File: src/rtl/usb_burst_rd_ctrl.sv
`default_nettype none
// +----------------------------------------------------------------------+
// | Module   : usb_burst_rd_ctrl                                         |
// | Brief    : FX3 slave-FIFO burst read sequencer. Waits for FLAGA and   |
// |            a free cache slot, reads BURST_LEN words, hides the FIFO   |
// |            read latency and ends each burst with frame_done/err.      |
// | Options  : define TRAILER_CHECK_EN to compare the word written at     |
// |            the last address against TRAILER (mismatch -> frame_err).  |
// | Revision : 1.0  initial release                                       |
// +----------------------------------------------------------------------+
module usb_burst_rd_ctrl #(
  parameter int          BURST_LEN   = 256,
  parameter int          RD_LATENCY  = 2,
  parameter int          FLAG_SETTLE = 2,
  parameter logic [31:0] TRAILER     = 32'hFFAA00AA
) (
  input  logic                         clk,
  input  logic                         rst_n,
  input  logic                         USB3_FLAGA,
  input  logic [31:0]                  USB3_DATA,
  input  logic                         buf_ready,
  output logic                         SLRD_n,
  output logic                         SLOE_n,
  output logic [3:0]                   usb_rd_state,
  output logic                         wr_en,
  output logic [$clog2(BURST_LEN)-1:0] wr_addr,
  output logic [31:0]                  wr_data,
  output logic                         frame_done,
  output logic                         frame_err
);

  localparam int c_AW = $clog2(BURST_LEN);
  localparam int c_CW = c_AW + 1;

  localparam logic [3:0] c_IDLE   = 4'd0;
  localparam logic [3:0] c_SETTLE = 4'd3;
  localparam logic [3:0] c_READ   = 4'd6;
  localparam logic [3:0] c_DRAIN  = 4'd7;
  localparam logic [3:0] c_DONE   = 4'd8;

  localparam logic [3:0]      c_SETTLE_LAST = 4'(FLAG_SETTLE - 1);
  localparam logic [2:0]      c_DRAIN_LAST  = 3'(RD_LATENCY - 1);
  localparam logic [c_CW-1:0] c_BURST       = c_CW'(BURST_LEN);
  localparam logic [c_AW-1:0] c_LAST_ADDR   = c_AW'(BURST_LEN - 1);

  logic [3:0]            r_state;
  logic [3:0]            w_state_nxt;
  logic [3:0]            r_settle_cnt;
  logic [c_CW-1:0]       r_issue_cnt;
  logic [2:0]            r_drain_cnt;
  logic [c_AW-1:0]       r_cap_cnt;
  logic                  r_cap_wrap;
  logic                  r_abort;
  logic [RD_LATENCY-1:0] r_pipe;

  logic w_start;
  logic w_abort_set;
  logic w_issue;
  logic w_capture;
  logic w_count_ok;
  logic w_trl_bad;
  logic w_slrd_n_nxt;
  logic w_sloe_n_nxt;
  logic w_done_nxt;
  logic w_err_nxt;

  assign usb_rd_state = r_state;
  assign w_start      = (r_state == c_IDLE) && (w_state_nxt == c_SETTLE);
  assign w_capture    = r_pipe[RD_LATENCY-1];
  // A full burst leaves the wrapping capture counter back at zero after a wrap.
  assign w_count_ok   = r_cap_wrap && (r_cap_cnt == '0);

  // Next-state decision; a FLAGA drop in READ wins over burst completion.
  always_comb begin
    w_state_nxt = r_state;
    w_abort_set = 1'b0;
    case (r_state)
      c_IDLE:   if (USB3_FLAGA && buf_ready) w_state_nxt = c_SETTLE;
      c_SETTLE: begin
        if (!USB3_FLAGA)                       w_state_nxt = c_IDLE;
        else if (r_settle_cnt == c_SETTLE_LAST) w_state_nxt = c_READ;
      end
      c_READ: begin
        if (!USB3_FLAGA) begin
          w_state_nxt = c_DRAIN;
          w_abort_set = 1'b1;
        end else if (r_issue_cnt == c_BURST) begin
          w_state_nxt = c_DRAIN;
        end
      end
      c_DRAIN:  if (r_drain_cnt == c_DRAIN_LAST) w_state_nxt = c_DONE;
      c_DONE:   w_state_nxt = c_IDLE;
      default:  w_state_nxt = c_IDLE;
    endcase
  end

  // Output decode from the next state so every pin is a plain flop.
  always_comb begin
    w_issue      = (w_state_nxt == c_READ);
    w_slrd_n_nxt = ~w_issue;
    w_sloe_n_nxt = ~((w_state_nxt == c_READ) || (w_state_nxt == c_DRAIN));
    w_done_nxt   = (w_state_nxt == c_DONE);
    w_err_nxt    = w_done_nxt && (r_abort || !w_count_ok || w_trl_bad);
  end

  // State register, FX3 strobes, burst report and sequencing counters.
  always_ff @(posedge clk) begin
    if (!rst_n) begin
      r_state      <= c_IDLE;
      SLRD_n       <= 1'b1;
      SLOE_n       <= 1'b1;
      frame_done   <= 1'b0;
      frame_err    <= 1'b0;
      r_settle_cnt <= '0;
      r_issue_cnt  <= '0;
      r_drain_cnt  <= '0;
      r_abort      <= 1'b0;
    end else begin
      r_state    <= w_state_nxt;
      SLRD_n     <= w_slrd_n_nxt;
      SLOE_n     <= w_sloe_n_nxt;
      frame_done <= w_done_nxt;
      frame_err  <= w_err_nxt;
      if (w_start) begin
        r_settle_cnt <= '0;
        r_issue_cnt  <= '0;
        r_abort      <= 1'b0;
      end else begin
        if (r_state == c_SETTLE) r_settle_cnt <= r_settle_cnt + 4'd1;
        if (w_issue)             r_issue_cnt  <= r_issue_cnt + c_CW'(1);
        if (w_abort_set)         r_abort      <= 1'b1;
      end
      r_drain_cnt <= (r_state == c_DRAIN) ? r_drain_cnt + 3'd1 : 3'd0;
    end
  end

  // Capture stage: write the bus word when the latency pipe says it is valid.
  always_ff @(posedge clk) begin
    if (!rst_n) begin
      wr_en      <= 1'b0;
      wr_addr    <= '0;
      wr_data    <= '0;
      r_cap_cnt  <= '0;
      r_cap_wrap <= 1'b0;
    end else begin
      wr_en <= w_capture;
      if (w_start) begin
        r_cap_cnt  <= '0;
        r_cap_wrap <= 1'b0;
      end else if (w_capture) begin
        wr_addr   <= r_cap_cnt;
        wr_data   <= USB3_DATA;
        r_cap_cnt <= r_cap_cnt + c_AW'(1);
        if (r_cap_cnt == c_LAST_ADDR) r_cap_wrap <= 1'b1;
      end
    end
  end

  generate
    if (RD_LATENCY == 1) begin : g_pipe_single
      // Single-stage read tracker.
      always_ff @(posedge clk) begin
        if (!rst_n) r_pipe <= '0;
        else        r_pipe <= w_issue;
      end
    end else begin : g_pipe_shift
      // Shift register delaying each issued read by the FIFO latency.
      always_ff @(posedge clk) begin
        if (!rst_n) r_pipe <= '0;
        else        r_pipe <= {r_pipe[RD_LATENCY-2:0], w_issue};
      end
    end
  endgenerate

`ifdef TRAILER_CHECK_EN
  logic r_trl_bad;

  // Remember whether the word at the final address matched the trailer.
  always_ff @(posedge clk) begin
    if (!rst_n)        r_trl_bad <= 1'b0;
    else if (w_start)  r_trl_bad <= 1'b0;
    else if (w_capture && (r_cap_cnt == c_LAST_ADDR))
      r_trl_bad <= (USB3_DATA != TRAILER);
  end

  assign w_trl_bad = r_trl_bad;
`else
  assign w_trl_bad = 1'b0;
`endif

endmodule
`default_nettype wire

File: config.mk
export PLATFORM = ihp-sg13g2
export DESIGN_NAME = usb_burst_rd_ctrl
export DESIGN_NICKNAME = d
export VERILOG_FILES = /design/src/rtl/usb_burst_rd_ctrl.sv
export SDC_FILE = /design/constraint.sdc
export NUM_CORES = 1
export LEC_CHECK = 0
export ABC_AREA = 1
export BUFFER_PORTS_ARGS = -buffer_cell sg13g2_buf_2
export CAP_MARGIN = 20
export CORE_MARGIN = 25
export CORE_UTILIZATION = 42
export CTS_BUF_LIST = sg13g2_buf_16
export DETAILED_ROUTE_END_ITERATION = 7
export PLACE_DENSITY = 0.7
export SKIP_CTS_REPAIR_TIMING = 1
export SYNTH_ARGS = -nofsm -noshare
export SYNTH_HDL_FRONTEND = slang
export SYNTH_SLANG_ARGS = --single-unit
File: constraint.sdc
create_clock -name clk -period 1.14 [get_ports clk]
set_input_delay 0.228 -clock clk [delete_from_list [all_inputs] [get_ports clk]]
set_output_delay 0.228 -clock clk [all_outputs]
set_load 0.005 [all_outputs]
# ---- Word level (Yosys, flattened, before mapping)
# Index checks and enable logic that the tools add are counted.
dict set report totals {
  regBits 77
  latchBits 0
  mem_bits_rw 0
  rom_bits 0
  output_inout_bits 49
  wordCells 56
  n_memories 0
}
dict set report classes {
  add_sub_neg 4
  mul 0
  div_mod_pow 0
  order_cmp 0
  eq_ne 11
  shifts 0
  n_mux 9
  bitwise_logic 4
  n_reduce_logical 13
}
# operator n
set op_table {}
lappend op_table {{$mux W4} 6}
lappend op_table {{$eq A4 B3 Y1 const B} 4}
lappend op_table {{$pmux W4 S4} 1}
lappend op_table {{$add A9 B1 Y9 const B} 1}
lappend op_table {{$eq A9 B9 Y1 const B} 1}
lappend op_table {{$add A8 B1 Y8 const B} 1}
lappend op_table {{$eq A4 B2 Y1 const B} 2}
lappend op_table {{$eq A8 B8 Y1 const B} 1}
lappend op_table {{$logic_not A8 Y1} 1}
lappend op_table {{$reduce_and A2 Y1} 3}
lappend op_table {{$add A4 B1 Y4 const B} 1}
lappend op_table {{$eq A4 B1 Y1 const B} 1}
lappend op_table {{$eq A4 B4 Y1 const B} 1}
lappend op_table {{$logic_and A1 B1 Y1} 4}
lappend op_table {{$logic_not A4 Y1} 1}
lappend op_table {{$not A1 Y1} 4}
lappend op_table {{$add A3 B1 Y3 const B} 1}
lappend op_table {{$eq A3 B1 Y1 const B} 1}
lappend op_table {{$logic_or A1 B1 Y1} 2}
lappend op_table {{$mux W1} 2}
lappend op_table {{$reduce_or A2 Y1} 1}
lappend op_table {{$logic_not A1 Y1} 1}

# ---- Depth between registers and ports, before layout
# Gate-level depths: netlist of run 1.
dict set report depth {
  word_depth 8
  mapped_depth 11
  ltp_nobuf 10
}

# ---- Least setup slack after synthesis of run 1
# No wires, ideal clock.
dict set report synth_path {
  path_type {input -> register}
  startpoint {in USB3_FLAGA}
  endpoint {reg wr_addr[5]}
  setup_ps 124
  t_arrival_ps 879
  required_ps 1016
  setup_slack_ps 137
  stages 9
  path_buffers 2
  path_cell_list {inv_2 -> nor2_1 -> nand3_1 -> nand2_1 -> buf_8 -> inv_4 -> buf_4 -> o21ai_1 -> a21oi_1}
}
dict set report synth_between {
  elab_chain_len 7
}
# element line_no
set synth_rtl {}
lappend synth_rtl {{start: declaration} 19} ;# input logic USB3_FLAGA,
lappend synth_rtl {{$logic_and A1 B1 Y1} 78} ;# c_IDLE: if (USB3_FLAGA && buf_ready) w_state_nxt = c_SETTLE;
lappend synth_rtl {{$mux W4} 78}
lappend synth_rtl {{$pmux W4 S4 *} 77} ;# case (r_state)
lappend synth_rtl {{$eq A4 B2 Y1 *} 68} ;# assign w_start = (r_state == c_IDLE) && (w_state_nxt == c_SETTLE);
lappend synth_rtl {{$logic_and A1 B1 Y1 *} 68}
lappend synth_rtl {{$not A1 Y1 (no line) *} --}
lappend synth_rtl {{$reduce_and A2 Y1 (no line) *} --}
lappend synth_rtl {{end signal: assignment} 151} ;# wr_addr <= r_cap_cnt;
lappend synth_rtl {{end: declaration} 26} ;# output logic [$clog2(BURST_LEN)-1:0] wr_addr,
# Mark *: on every way between the ends. The rest lies on a longest branch, timed or not.
# A chain may end at the register's enable or synchronous reset.

# ---- Final worst setup path of run 1
dict set report layout_path {
  startpoint {reg r_state[2], in the netlist usb_rd_state[2]}
  endpoint {reg SLRD_n}
}
dict set report layout_between {
  elab_chain_len 5
}
# element line_no
set layout_rtl {}
lappend layout_rtl {{start: declaration} 46} ;# logic [3:0] r_state;
lappend layout_rtl {{start signal: assignment} 109} ;# r_state <= c_IDLE;
lappend layout_rtl {{start signal: assignment} 119} ;# r_state <= w_state_nxt;
lappend layout_rtl {{$mux W4 (on tied branches)} {87, 81}}
lappend layout_rtl {{$mux W4 (on tied branches)} {84, 80}}
lappend layout_rtl {{$pmux W4 S4 *} 77}
lappend layout_rtl {{$eq A4 B3 Y1 *} 99} ;# w_issue = (w_state_nxt == c_READ);
lappend layout_rtl {{$not A1 Y1 *} 100} ;# w_slrd_n_nxt = ~w_issue;
lappend layout_rtl {{end signal: assignment} 120} ;# SLRD_n <= w_slrd_n_nxt;
lappend layout_rtl {{end: declaration} 22} ;# output logic SLRD_n,
# Marked as above.

==> results.ini, run 1 <==
[floorplanning]
die_h_um = 173
core_region_sq_mm = 0.0147
top_level_ports = 85
dieArea_sq_mm = 0.0298
start_util = 0.428
tap_cells = 0
rows = 32
die_w_um = 173

[final_layout]
final_nets = 619
n_antenna_cell = 0
post_route_cells_drive_above_1_share = 0.267
final_design_area_no_fill_sq_mm = 0.00866
area.growth.synth_to_final_pct = 37.1
num-fill-cells = 778

[sta]
slew-limit-headroom = 0.925
worst-slew-pin-transition_ns = 0.188
final_worst_hold_slack_ns = 0.220
period_minus_slack_ns = 1.11
finalSetupViolations = 0
max_fanout_violation_count = 1
slew_viol_final = 0
report.final.hold_viol_count = 0
fmax_ghz = 0.905
period_share = 0.969
skew_ns = 0.00718
tns_ns = 0

[worst_setup_path]
crit_slowest_cell = sg13g2_dfrbpq_2
critPathLaunch = usb_rd_state[2]$_SDFF_PN0_
worst-endpoint-required_ns = 1.23
worstReg2RegEnd = SLRD_n$_SDFF_PN1_
r2r-start = usb_rd_state[2]$_SDFF_PN0_
rr_worst_depth = 10
setup.worst_path.start_class = flip-flop
critPathKind = reg -> reg
crit_family = simple AND/OR/NAND/NOR gates
critPathMaxFanout = 4
critical_path_depth = 10
crit_path_max_incr_delay_ns = 0.20
arrival_ns = 1.20
crit_path_end_kind = flip-flop
critical_path.n_buffers_inverters = 4
timing.critical_path.cells = nor2_2, nand3_1, buf_1, nand2_2, a21oi_2, nand3_1, buf_1, buf_1, nor2_2, inv_1
timing.reg2reg.setup_slack_ns = 0.03
worst_setup_path_endpoint = SLRD_n$_SDFF_PN1_
critical_path_most_common_cell = sg13g2_buf_1

[grt]
grt.overflow.total = 0
grt_first_pass_wirelength_um = 18400
grt_pass1_vias = 2919
grtUsageTotal = 0.0555
antenna_violations_before_repair = 0
grt_start_max_net_pins = 17

[synthesis]
synth_warnings = 1
synth_comb_area_leader = simple AND/OR/NAND/NOR gates
post_synth.cell_area_avg_sq_um = 16.8
synth_compound_gate_area_share = 0.139
yosys-mux-area-fraction = 0
yosys_top_cell_by_area = sg13g2_dfrbpq_1
register_bit_total_from_synthesis = 76
synth_ff_type = sg13g2_dfrbpq_1
synth_cell_types = 29
synth.cell_area_sq_mm = 0.00631
syn_inst = 375
synthSimpleGateAreaFrac = 0.149
most_used_standard_cells_in_the_synthesized_netlist = sg13g2_dfrbpq_1 (76), sg13g2_inv_1 (60), sg13g2_a21oi_1 (55)
area_share_of_the_largest_cell_type_after_synthesis = 0.590
synthXorXnorAreaFrac = 0.0207
synthMostInstantiatedCell = sg13g2_dfrbpq_1
ys_top_cells_by_area = sg13g2_dfrbpq_1 (59%), sg13g2_a21oi_1 (7.9%), sg13g2_o21ai_1 (5.7%)
sequential_cell_area_fraction_in_the_yosys_report = 0.590

[power_and_ir_drop]
power.combinational.fraction = 0.036
switching_power_w = 0.00103
internal-power_w = 0.00594
power_frac_seq = 0.529
leakage_power_figure_nw = 437
part_of_the_total_power_dissipated_in_the_clock_network = 0.435
ir_worst_vdd_v = 0.0271
netSwitchingFraction = 0.148
powerDensity_mw_per_mm2 = 805
p_total_w = 0.00697

[clock_network]
insertion_delay_ns = 0.21
clkTransAtPathRegs_ns = 0.02
clock-sinks = 76
cts_tree = built
cts_buffers = 17
clock_tree.root_cell = sg13g2_buf_16
cts_h_tree_depth = 4
cts.path.max_buffers = 2

[detailed_routing]
drc = 0
1st_pass_router_iterations = 4
total_via_count_after_detailed_routing = 2865
total_wire_length_um = 12300
post_drt_via_cell_ratio = 4.90
postRouteAntennaNets = 0
first_iter_violations = 107
drt-wirelength-per-cell_um = 21.0

[run_status]
failed_checks = max-fanout violations
outcome = finished with violations

[min_path]
worstHoldPathType = in -> reg

[placement]
detailed_place_hpwl_um = 9660
place.port_buffers = 84
gp_congestion = 0.551
placement.cell_area_sq_mm = 0.00769

[flow_run]
max_cap_violations = 0

-- flip-flops by register name (all words and copies together) (netlist names) --
| signal | flops |
|---|---|
| SLOE_n | 1 |
| SLRD_n | 1 |
| frame_done | 1 |
| frame_err | 1 |
| r_abort | 1 |
| r_cap_cnt | 8 |
| r_cap_wrap | 1 |
| r_drain_cnt | 3 |
| r_issue_cnt | 9 |
| r_pipe | 2 |
| r_settle_cnt | 4 |
| usb_rd_state | 3 |
| wr_addr | 8 |
| wr_data | 32 |
| wr_en | 1 |
-- through the flow --
| step | cells | util | setup slack [ns] |
|---|---|---|---|
| 3_3_place_gp | 554 | 0.522 | -0.0503 |
| 3_5_place_dp | 554 | 0.522 | -0.105 |
| 6_report | 585 | 0.587 | 0.0349 |
| 4_1_cts | 575 | 0.576 | -0.0544 |
| 5_1_grt | 585 | 0.587 | -0.0242 |
| 2_1_floorplan | 450 | - | 0.137 |
-- power groups by stage --
| stage | registers (W) | logic [W] | clock network [W] |
|---|---|---|---|
| global route | 0.00369 | 0.000283 | 0.00319 |
| floorplan | 0.00371 | 0.000126 | 0 |
| detailed placement | 0.00371 | 0.000238 | 0 |
| CTS | 0.00369 | 0.000240 | 0.00308 |
| global placement | 0.00371 | 0.000233 | 0 |
| finish | 0.00369 | 0.000253 | 0.00303 |
-- routing by layer --
| metal | global-route usage | up-vias | part of all wire | routed length (um) |
|---|---|---|---|---|
| Metal1 | - | 1601 | - | - |
| Metal5 | 0 | - | 0 | 0 |
| Metal2 | 0.138 | 1233 | 0.53 | 6500 |
| Metal3 | 0.0897 | 31 | 0.46 | 5670 |
| Metal4 | 0 | 0 | 0.0068 | 83 |
-- worst min-delay path, delay by kind of cell --
| kind | cells | cell delay, ns |
|---|---|---|
| AO/OA/AOI/OAI | 2 | 0.11 |
| buffers and inverters | 1 | 0.06 |
-- cell type report --
type	instances	area, sq um	share of cell area
Clock buffer	17	771	0.0891
Clock inverter	4	21.8	0.00252
Inverter	64	359	0.0415
Multi-Input combinational cell	216	2020	0.234
Sequential cell	76	3730	0.431
Tie cell	76	552	0.0637
Timing Repair Buffer	132	1200	0.138
-- logic make-up (layout without fill, tap and decap cells) --
logic type / after synthesis / in the layout
AO/OA/AOI/OAI: 96 / 96
XOR/XNOR: 9 / 9
buffers and inverters: 82 / 217
flip-flops: 76 / 76
other: 1 / 76
AND/OR/NAND/NOR: 111 / 111
-- layout by cell type, fill, tap and decap left out, types with 5 or more instances in the layout --
cell / Yosys / layout
sg13g2_a21oi_1: 55 / 51
sg13g2_o21ai_1: 40 / 40
sg13g2_buf_2: 2 / 97
sg13g2_buf_16: 0 / 17
sg13g2_nor3_1: 14 / 12
sg13g2_inv_1: 60 / 64
sg13g2_xnor2_1: 7 / 7
sg13g2_tiehi: 1 / 76
sg13g2_a21oi_2: 1 / 5
sg13g2_nor2b_1: 6 / 6
sg13g2_nor2_2: 4 / 5
sg13g2_dfrbpq_2: 0 / 5
sg13g2_nand2_1: 43 / 34
sg13g2_dfrbpq_1: 76 / 71
sg13g2_nand3_1: 5 / 5
sg13g2_nand2_2: 3 / 12
sg13g2_buf_1: 7 / 30
sg13g2_nor2_1: 22 / 21
-- worst min-delay path by stage --
stage,start,end,slack (ns),cells past startpoint
2_1_floorplan,r_pipe[0]$_SDFF_PN0_,r_pipe[1]$_SDFF_PN0_,0.24,2
3_3_place_gp,r_pipe[0]$_SDFF_PN0_,r_pipe[1]$_SDFF_PN0_,0.25,2
3_5_place_dp,r_pipe[0]$_SDFF_PN0_,r_pipe[1]$_SDFF_PN0_,0.25,2
4_1_cts,USB3_DATA[8],wr_data[8]$_SDFFE_PN0P_,0.21,3
5_1_grt,USB3_DATA[1],wr_data[1]$_SDFFE_PN0P_,0.19,3
6_report,USB3_DATA[24],wr_data[24]$_SDFFE_PN0P_,0.22,3
Note: power is estimated with default switching activity, not from simulation.
==> inputs of run 2 (changes only) <==
--- a/config.mk
+++ b/config.mk
@@ -12,7 +12,7 @@
 export CORE_UTILIZATION = 42
 export CTS_BUF_LIST = sg13g2_buf_16
 export DETAILED_ROUTE_END_ITERATION = 7
-export PLACE_DENSITY = 0.7
+export PLACE_DENSITY = 0.67
 export SKIP_CTS_REPAIR_TIMING = 1
 export SYNTH_ARGS = -nofsm -noshare
 export SYNTH_HDL_FRONTEND = slang
==> run 2 against run 1 <==
The flow still finishes with violations (max-fanout violations); critical path depth fell by 2; clock skew down 0.0018 ns; via count is essentially flat; sequential power about the same; non-clock buffer count unchanged; first-iteration DRC count decreased by 9.3%; register-to-register slack hardly changed; die area unchanged; critical path type unchanged; highest routed layer unchanged.
==> results.ini, run 2 (synthesis results as in run 1) <==
[run_status]
outcome = finished with violations
failed_checks = max-fanout violations

[sta]
tns_ns = 0
max_fanout_violation_count = 1
slew_viol_final = 0
period_minus_slack_ns = 1.10
slew-limit-headroom = 0.922
final_ws_setup_ns = 0.0445
report.final.hold_viol_count = 0
worst-slew-pin-transition_ns = 0.197
period_share = 0.961
skew_ns = 0.00542
finalSetupViolations = 0
fmax_ghz = 0.913

[detailed_routing]
drt-wirelength-per-cell_um = 20.5
wirelength_metal2_um = 6240
postRouteAntennaNets = 0
wl_metal4_um = 134
1st_pass_router_iterations = 4
drc = 0
total_via_count_after_detailed_routing = 2867
post_drt_via_cell_ratio = 4.90
total_wire_length_um = 12000
first_iter_violations = 97
wl_metal3_um = 5630

[power_and_ir_drop]
switching_power_w = 0.00103
power_frac_seq = 0.529
part_of_the_total_power_dissipated_in_the_clock_network = 0.434
power.combinational.fraction = 0.037
powerDensity_mw_per_mm2 = 800
netSwitchingFraction = 0.147
leakage_power_figure_nw = 432
ir_worst_vdd_v = 0.0119
internal-power_w = 0.00594

[worst_setup_path]
crit_path_max_incr_delay_ns = 0.19
worst_setup_path_endpoint = wr_data[4]$_SDFFE_PN0P_
crit_slowest_cell = sg13g2_dfrbpq_2
worst-endpoint-required_ns = 1.22
arrival_ns = 1.18
r2r-start = frame_done$_SDFF_PN0_
critical_path_depth = 8
critPathKind = reg -> reg
timing.reg2reg.setup_slack_ns = 0.04
critical_path_most_common_cell = sg13g2_buf_4
critPathMaxFanout = 8
critical_path.n_buffers_inverters = 3
crit_path_end_kind = flip-flop
critPathLaunch = frame_done$_SDFF_PN0_
setup.worst_path.start_class = flip-flop
crit_family = buffers and inverters
rr_worst_depth = 8
timing.critical_path.cells = nor2_2, nand3_1, buf_2, nand2_2, buf_4, buf_4, o21ai_1, a21oi_1
worstReg2RegEnd = wr_data[4]$_SDFFE_PN0P_

[floorplanning]
rows = 32
start_util = 0.428
die_h_um = 173
die_w_um = 173
top_level_ports = 85
core_region_sq_mm = 0.0147
tap_cells = 0
dieArea_sq_mm = 0.0298

[clock_network]
clock-sinks = 76
cts_buffers = 17
cts_tree = built
insertion_delay_ns = 0.21
clock_tree.root_cell = sg13g2_buf_16
cts.path.max_buffers = 2
cts_h_tree_depth = 4
clkTransAtPathRegs_ns = 0.02

[final_layout]
num-fill-cells = 797
max_reg_flops = 32
n_antenna_cell = 0
regMostFlops = wr_data
post_route_cells_drive_above_1_share = 0.260
mostFrequentLayoutCell = sg13g2_buf_2
final_nets = 619
largestRegisters = wr_data x32, r_issue_cnt x9
most-common-layout-cells = sg13g2_buf_2 (91), sg13g2_tiehi (76), sg13g2_dfrbpq_1 (72), sg13g2_inv_1 (64), sg13g2_a21oi_1 (54)
area.growth.synth_to_final_pct = 38.0
multi_input_comb_area_sq_mm = 0.00200
register_area_sq_mm = 0.00373

[grt]
grt.overflow.total = 0
antenna_violations_before_repair = 0
grt_first_pass_wirelength_um = 18200
grt_pass1_vias = 2952
grt_start_max_net_pins = 17
grtUsageTotal = 0.0548

[placement]
dpl_worst_slack_ns = -0.0404
gp_congestion = 0.557
detailed_place_hpwl_um = 9470
place.port_buffers = 84

[flow_run]
max_cap_violations = 0

[min_path]
min-delay-start = USB3_DATA[29]
worstHoldPathType = in -> reg

run 2: worst min-delay path by stage:
stage,endpoint,slack [ns],cells past startpoint
detailed placement,r_pipe[1]$_SDFF_PN0_,0.25,2
global route,wr_data[28]$_SDFFE_PN0P_,0.21,3
CTS,wr_data[29]$_SDFFE_PN0P_,0.20,3
floorplan,r_pipe[1]$_SDFF_PN0_,0.24,2
finish,wr_data[29]$_SDFFE_PN0P_,0.23,3
global placement,r_pipe[1]$_SDFF_PN0_,0.25,2
run 2: final cells by class:
class                           instances  share of cell area
Multi-Input combinational cell        216               0.230
Clock inverter                          4             0.00250
Inverter                               64              0.0421
Sequential cell                        76               0.428
Clock buffer                           17              0.0885
Timing Repair Buffer                  132               0.145
Tie cell                               76              0.0633
run 2: stage by stage:
stage	hold WS, ns	utilization	instance area (sq um)	std cells	total power [W]
floorplan	0.241	-	6860	450	0.00384
global placement	0.250	0.525	7740	555	0.00395
detailed placement	0.252	0.525	7740	555	0.00396
CTS	0.203	0.578	8530	576	0.00700
global route	0.212	0.591	8710	585	0.00715
finish	0.226	0.591	8710	585	0.00697
run 2: power groups by stage:
stage               Clock (W)  Combinational (W)  Sequential, W
global route          0.00317           0.000288        0.00369
detailed placement          0           0.000242        0.00371
CTS                   0.00307           0.000244        0.00369
global placement            0           0.000237        0.00371
floorplan                   0           0.000126        0.00371
finish                0.00303           0.000256        0.00369
run 2: layer usage:
layer,vias to the layer above,track usage,part of all wire
Metal2,1239,0.130,0.52
Metal4,0,0,0.011
Metal5,-,0,0
Metal3,30,0.0929,0.47
Metal1,1598,-,-
run 2: tightest hold or removal path: cells and delay by family:
family / cells / cell delay, ns
AO/OA/AOI/OAI: 2 / 0.11
buffers and inverters: 1 / 0.06
==> inputs of run 3 (changes only) <==
--- a/config.mk
+++ b/config.mk
@@ -9,10 +9,10 @@
 export BUFFER_PORTS_ARGS = -buffer_cell sg13g2_buf_2
 export CAP_MARGIN = 20
 export CORE_MARGIN = 25
-export CORE_UTILIZATION = 42
+export CORE_UTILIZATION = 52
 export CTS_BUF_LIST = sg13g2_buf_16
 export DETAILED_ROUTE_END_ITERATION = 7
-export PLACE_DENSITY = 0.67
+export PLACE_DENSITY = 0.8
 export SKIP_CTS_REPAIR_TIMING = 1
 export SYNTH_ARGS = -nofsm -noshare
 export SYNTH_HDL_FRONTEND = slang
==> run 3 against run 2 <==
The flow still finishes with violations (max-fanout violations); non-clock buffer count increased by 2; clock skew is 0.0075 ns higher; cell count is 0.34% higher; sequential cell count is the same; sequential power is essentially flat; clock power about the same; register-to-register slack hardly changed.
==> results.ini, run 3 (synthesis results as in run 1) <==
[final_layout]
mostFrequentLayoutCell = sg13g2_buf_2
final_nets = 621
largestRegisters = wr_data x32, r_issue_cnt x9
max_reg_flops = 32
final_design_area_no_fill_sq_mm = 0.00875
most-common-layout-cells = sg13g2_buf_2 (91), sg13g2_tiehi (76), sg13g2_dfrbpq_1 (71), sg13g2_inv_1 (63), sg13g2_a21oi_1 (52)
regMostFlops = wr_data
num-fill-cells = 457
post_route_cells_drive_above_1_share = 0.271
area.growth.synth_to_final_pct = 38.6
layout.cells.non_filler = 587
n_antenna_cell = 0

[worst_setup_path]
worstReg2RegEnd = r_issue_cnt[5]$_SDFFE_PP0P_
critPathLaunch = usb_rd_state[0]$_SDFF_PN0_
arrival_ns = 1.16
crit_slowest_cell = sg13g2_dfrbpq_1
critPathKind = reg -> reg
setup.worst_path.start_class = flip-flop
crit_path_max_incr_delay_ns = 0.22
critical_path_most_common_cell = sg13g2_nand2_2
timing.reg2reg.setup_slack_ns = 0.06
critical_path.n_buffers_inverters = 1
crit_path_end_kind = flip-flop
critPathMaxFanout = 4
critical_path_depth = 10
timing.critical_path.cells = nand2_2, nor2_2, nand2_2, nand2_2, nor2_2, nand2_2, nor2b_2, buf_2, nand2_1, a21oi_1
crit_family = simple AND/OR/NAND/NOR gates
r2r-start = usb_rd_state[0]$_SDFF_PN0_
worst_setup_path_endpoint = r_issue_cnt[5]$_SDFFE_PP0P_
rr_worst_depth = 10
worst-endpoint-required_ns = 1.22

[sta]
slew-limit-headroom = 0.928
finalSetupViolations = 0
slew_viol_final = 0
max_fanout_violation_count = 1
skew_ns = 0.0129
period_minus_slack_ns = 1.08
worst-slew-pin-transition_ns = 0.181
period_share = 0.949
report.final.hold_viol_count = 0
final_ws_setup_ns = 0.0584
fmax_ghz = 0.925
grt_setup_unrepaired = true

[grt]
grt.metal2_usage = 0.185
antenna_violations_before_repair = 0
grt_first_pass_wirelength_um = 20500
grt_pass1_vias = 3070
metal4_global_route_usage = 0.00244
grtUsageTotal = 0.0713
grt.overflow.total = 0
grt_start_max_net_pins = 17
gr-max-usage-layer = Metal2
metal3_usage = 0.106

[placement]
place.port_buffers = 84
placement.cell_area_sq_mm = 0.00779
gp_congestion = 0.595
detailed_place_hpwl_um = 9880
numPlacedInstances = 559
dpl_worst_slack_ns = -0.0317

[clock_network]
insertion_delay_ns = 0.22
clkTransAtPathRegs_ns = 0.02
cts_h_tree_depth = 4
clock-sinks = 76
clock_tree.root_cell = sg13g2_buf_16
cts_tree = built
cts.path.max_buffers = 2
cts_buffers = 17

[detailed_routing]
first_iter_violations = 168
drt-wirelength-per-cell_um = 22.5
total_wire_length_um = 13200
drc = 0
postRouteAntennaNets = 0
post_drt_via_cell_ratio = 5.20
total_via_count_after_detailed_routing = 3051
1st_pass_router_iterations = 4

[floorplanning]
rows = 28
dieArea_sq_mm = 0.0257
core_region_sq_mm = 0.0116
die_w_um = 160
tap_cells = 0
start_util = 0.545
top_level_ports = 85
die_h_um = 160

[run_status]
failed_checks = max-fanout violations
outcome = finished with violations

[flow_run]
max_cap_violations = 0

[power_and_ir_drop]
ir_worst_vdd_v = 0.00874
leakage_power_figure_nw = 248
netSwitchingFraction = 0.149
part_of_the_total_power_dissipated_in_the_clock_network = 0.433
power.combinational.fraction = 0.038
powerDensity_mw_per_mm2 = 797
internal-power_w = 0.00594
power_frac_seq = 0.528
switching_power_w = 0.00104

[min_path]
worstHoldPathType = in -> reg

[run 3: cell types whose count changed in the layout (fill, tap and decap cells not counted), sizes merged]
| cell | change |
|---|---|
| buf | +2 |
[run 3: power by group through the flow]
stage          Sequential [W]  Clock (W)  Combinational, W
2_1_floorplan         0.00371          0          0.000126
3_3_place_gp          0.00371          0          0.000239
3_5_place_dp          0.00371          0          0.000245
4_1_cts               0.00369    0.00305          0.000252
5_1_grt               0.00369    0.00315          0.000298
6_report              0.00369    0.00302          0.000267
[run 3: stage by stage]
step / hold WS, ns / power (W) / utilization / TNS, ns
5_1_grt: 0.205 / 0.00714 / 0.755 / -0.264
2_1_floorplan: 0.241 / 0.00384 / - / 0
3_3_place_gp: 0.244 / 0.00395 / 0.672 / 0
6_report: 0.217 / 0.00698 / 0.755 / 0
3_5_place_dp: 0.249 / 0.00396 / 0.673 / -0.0918
4_1_cts: 0.206 / 0.00699 / 0.741 / -0.0913
[run 3: worst min-delay path by stage]
stage,from,to,slack (ns),depth (start not counted)
floorplan,r_pipe[0]$_SDFF_PN0_,r_pipe[1]$_SDFF_PN0_,0.24,2
global placement,r_pipe[0]$_SDFF_PN0_,r_pipe[1]$_SDFF_PN0_,0.24,2
detailed placement,r_pipe[0]$_SDFF_PN0_,r_pipe[1]$_SDFF_PN0_,0.25,2
CTS,USB3_DATA[23],wr_data[23]$_SDFFE_PN0P_,0.21,3
global route,USB3_DATA[30],wr_data[30]$_SDFFE_PN0P_,0.21,3
finish,rst_n,r_pipe[1]$_SDFF_PN0_,0.22,3
[run 3: cell type report]
type / instances / area, sq um / area share
multi-input cells: 216 / 2030 / 0.232
tie cells: 76 / 552 / 0.0630
clock buffers: 17 / 771 / 0.0881
clock inverters: 4 / 21.8 / 0.00249
inverters: 64 / 361 / 0.0413
repair buffers: 134 / 1280 / 0.146
flip-flops and latches: 76 / 3730 / 0.426
[run 3: layer usage]
metal / wire length [um] / vias to the layer above
Metal5: 0 / -
Metal4: 391 / 0
Metal3: 5590 / 70
Metal2: 7200 / 1369
Metal1: - / 1612
[run 3: worst reg2reg max path, stage delays in order, from the launching register on]
cell,delay (ns)
sg13g2_dfrbpq_1,0.22
sg13g2_nand2_2,0.09
sg13g2_nor2_2,0.10
sg13g2_nand2_2,0.09
sg13g2_nand2_2,0.05
sg13g2_nor2_2,0.04
sg13g2_nand2_2,0.04
sg13g2_nor2b_2,0.12
sg13g2_buf_2,0.10
sg13g2_nand2_1,0.05
sg13g2_a21oi_1,0.07
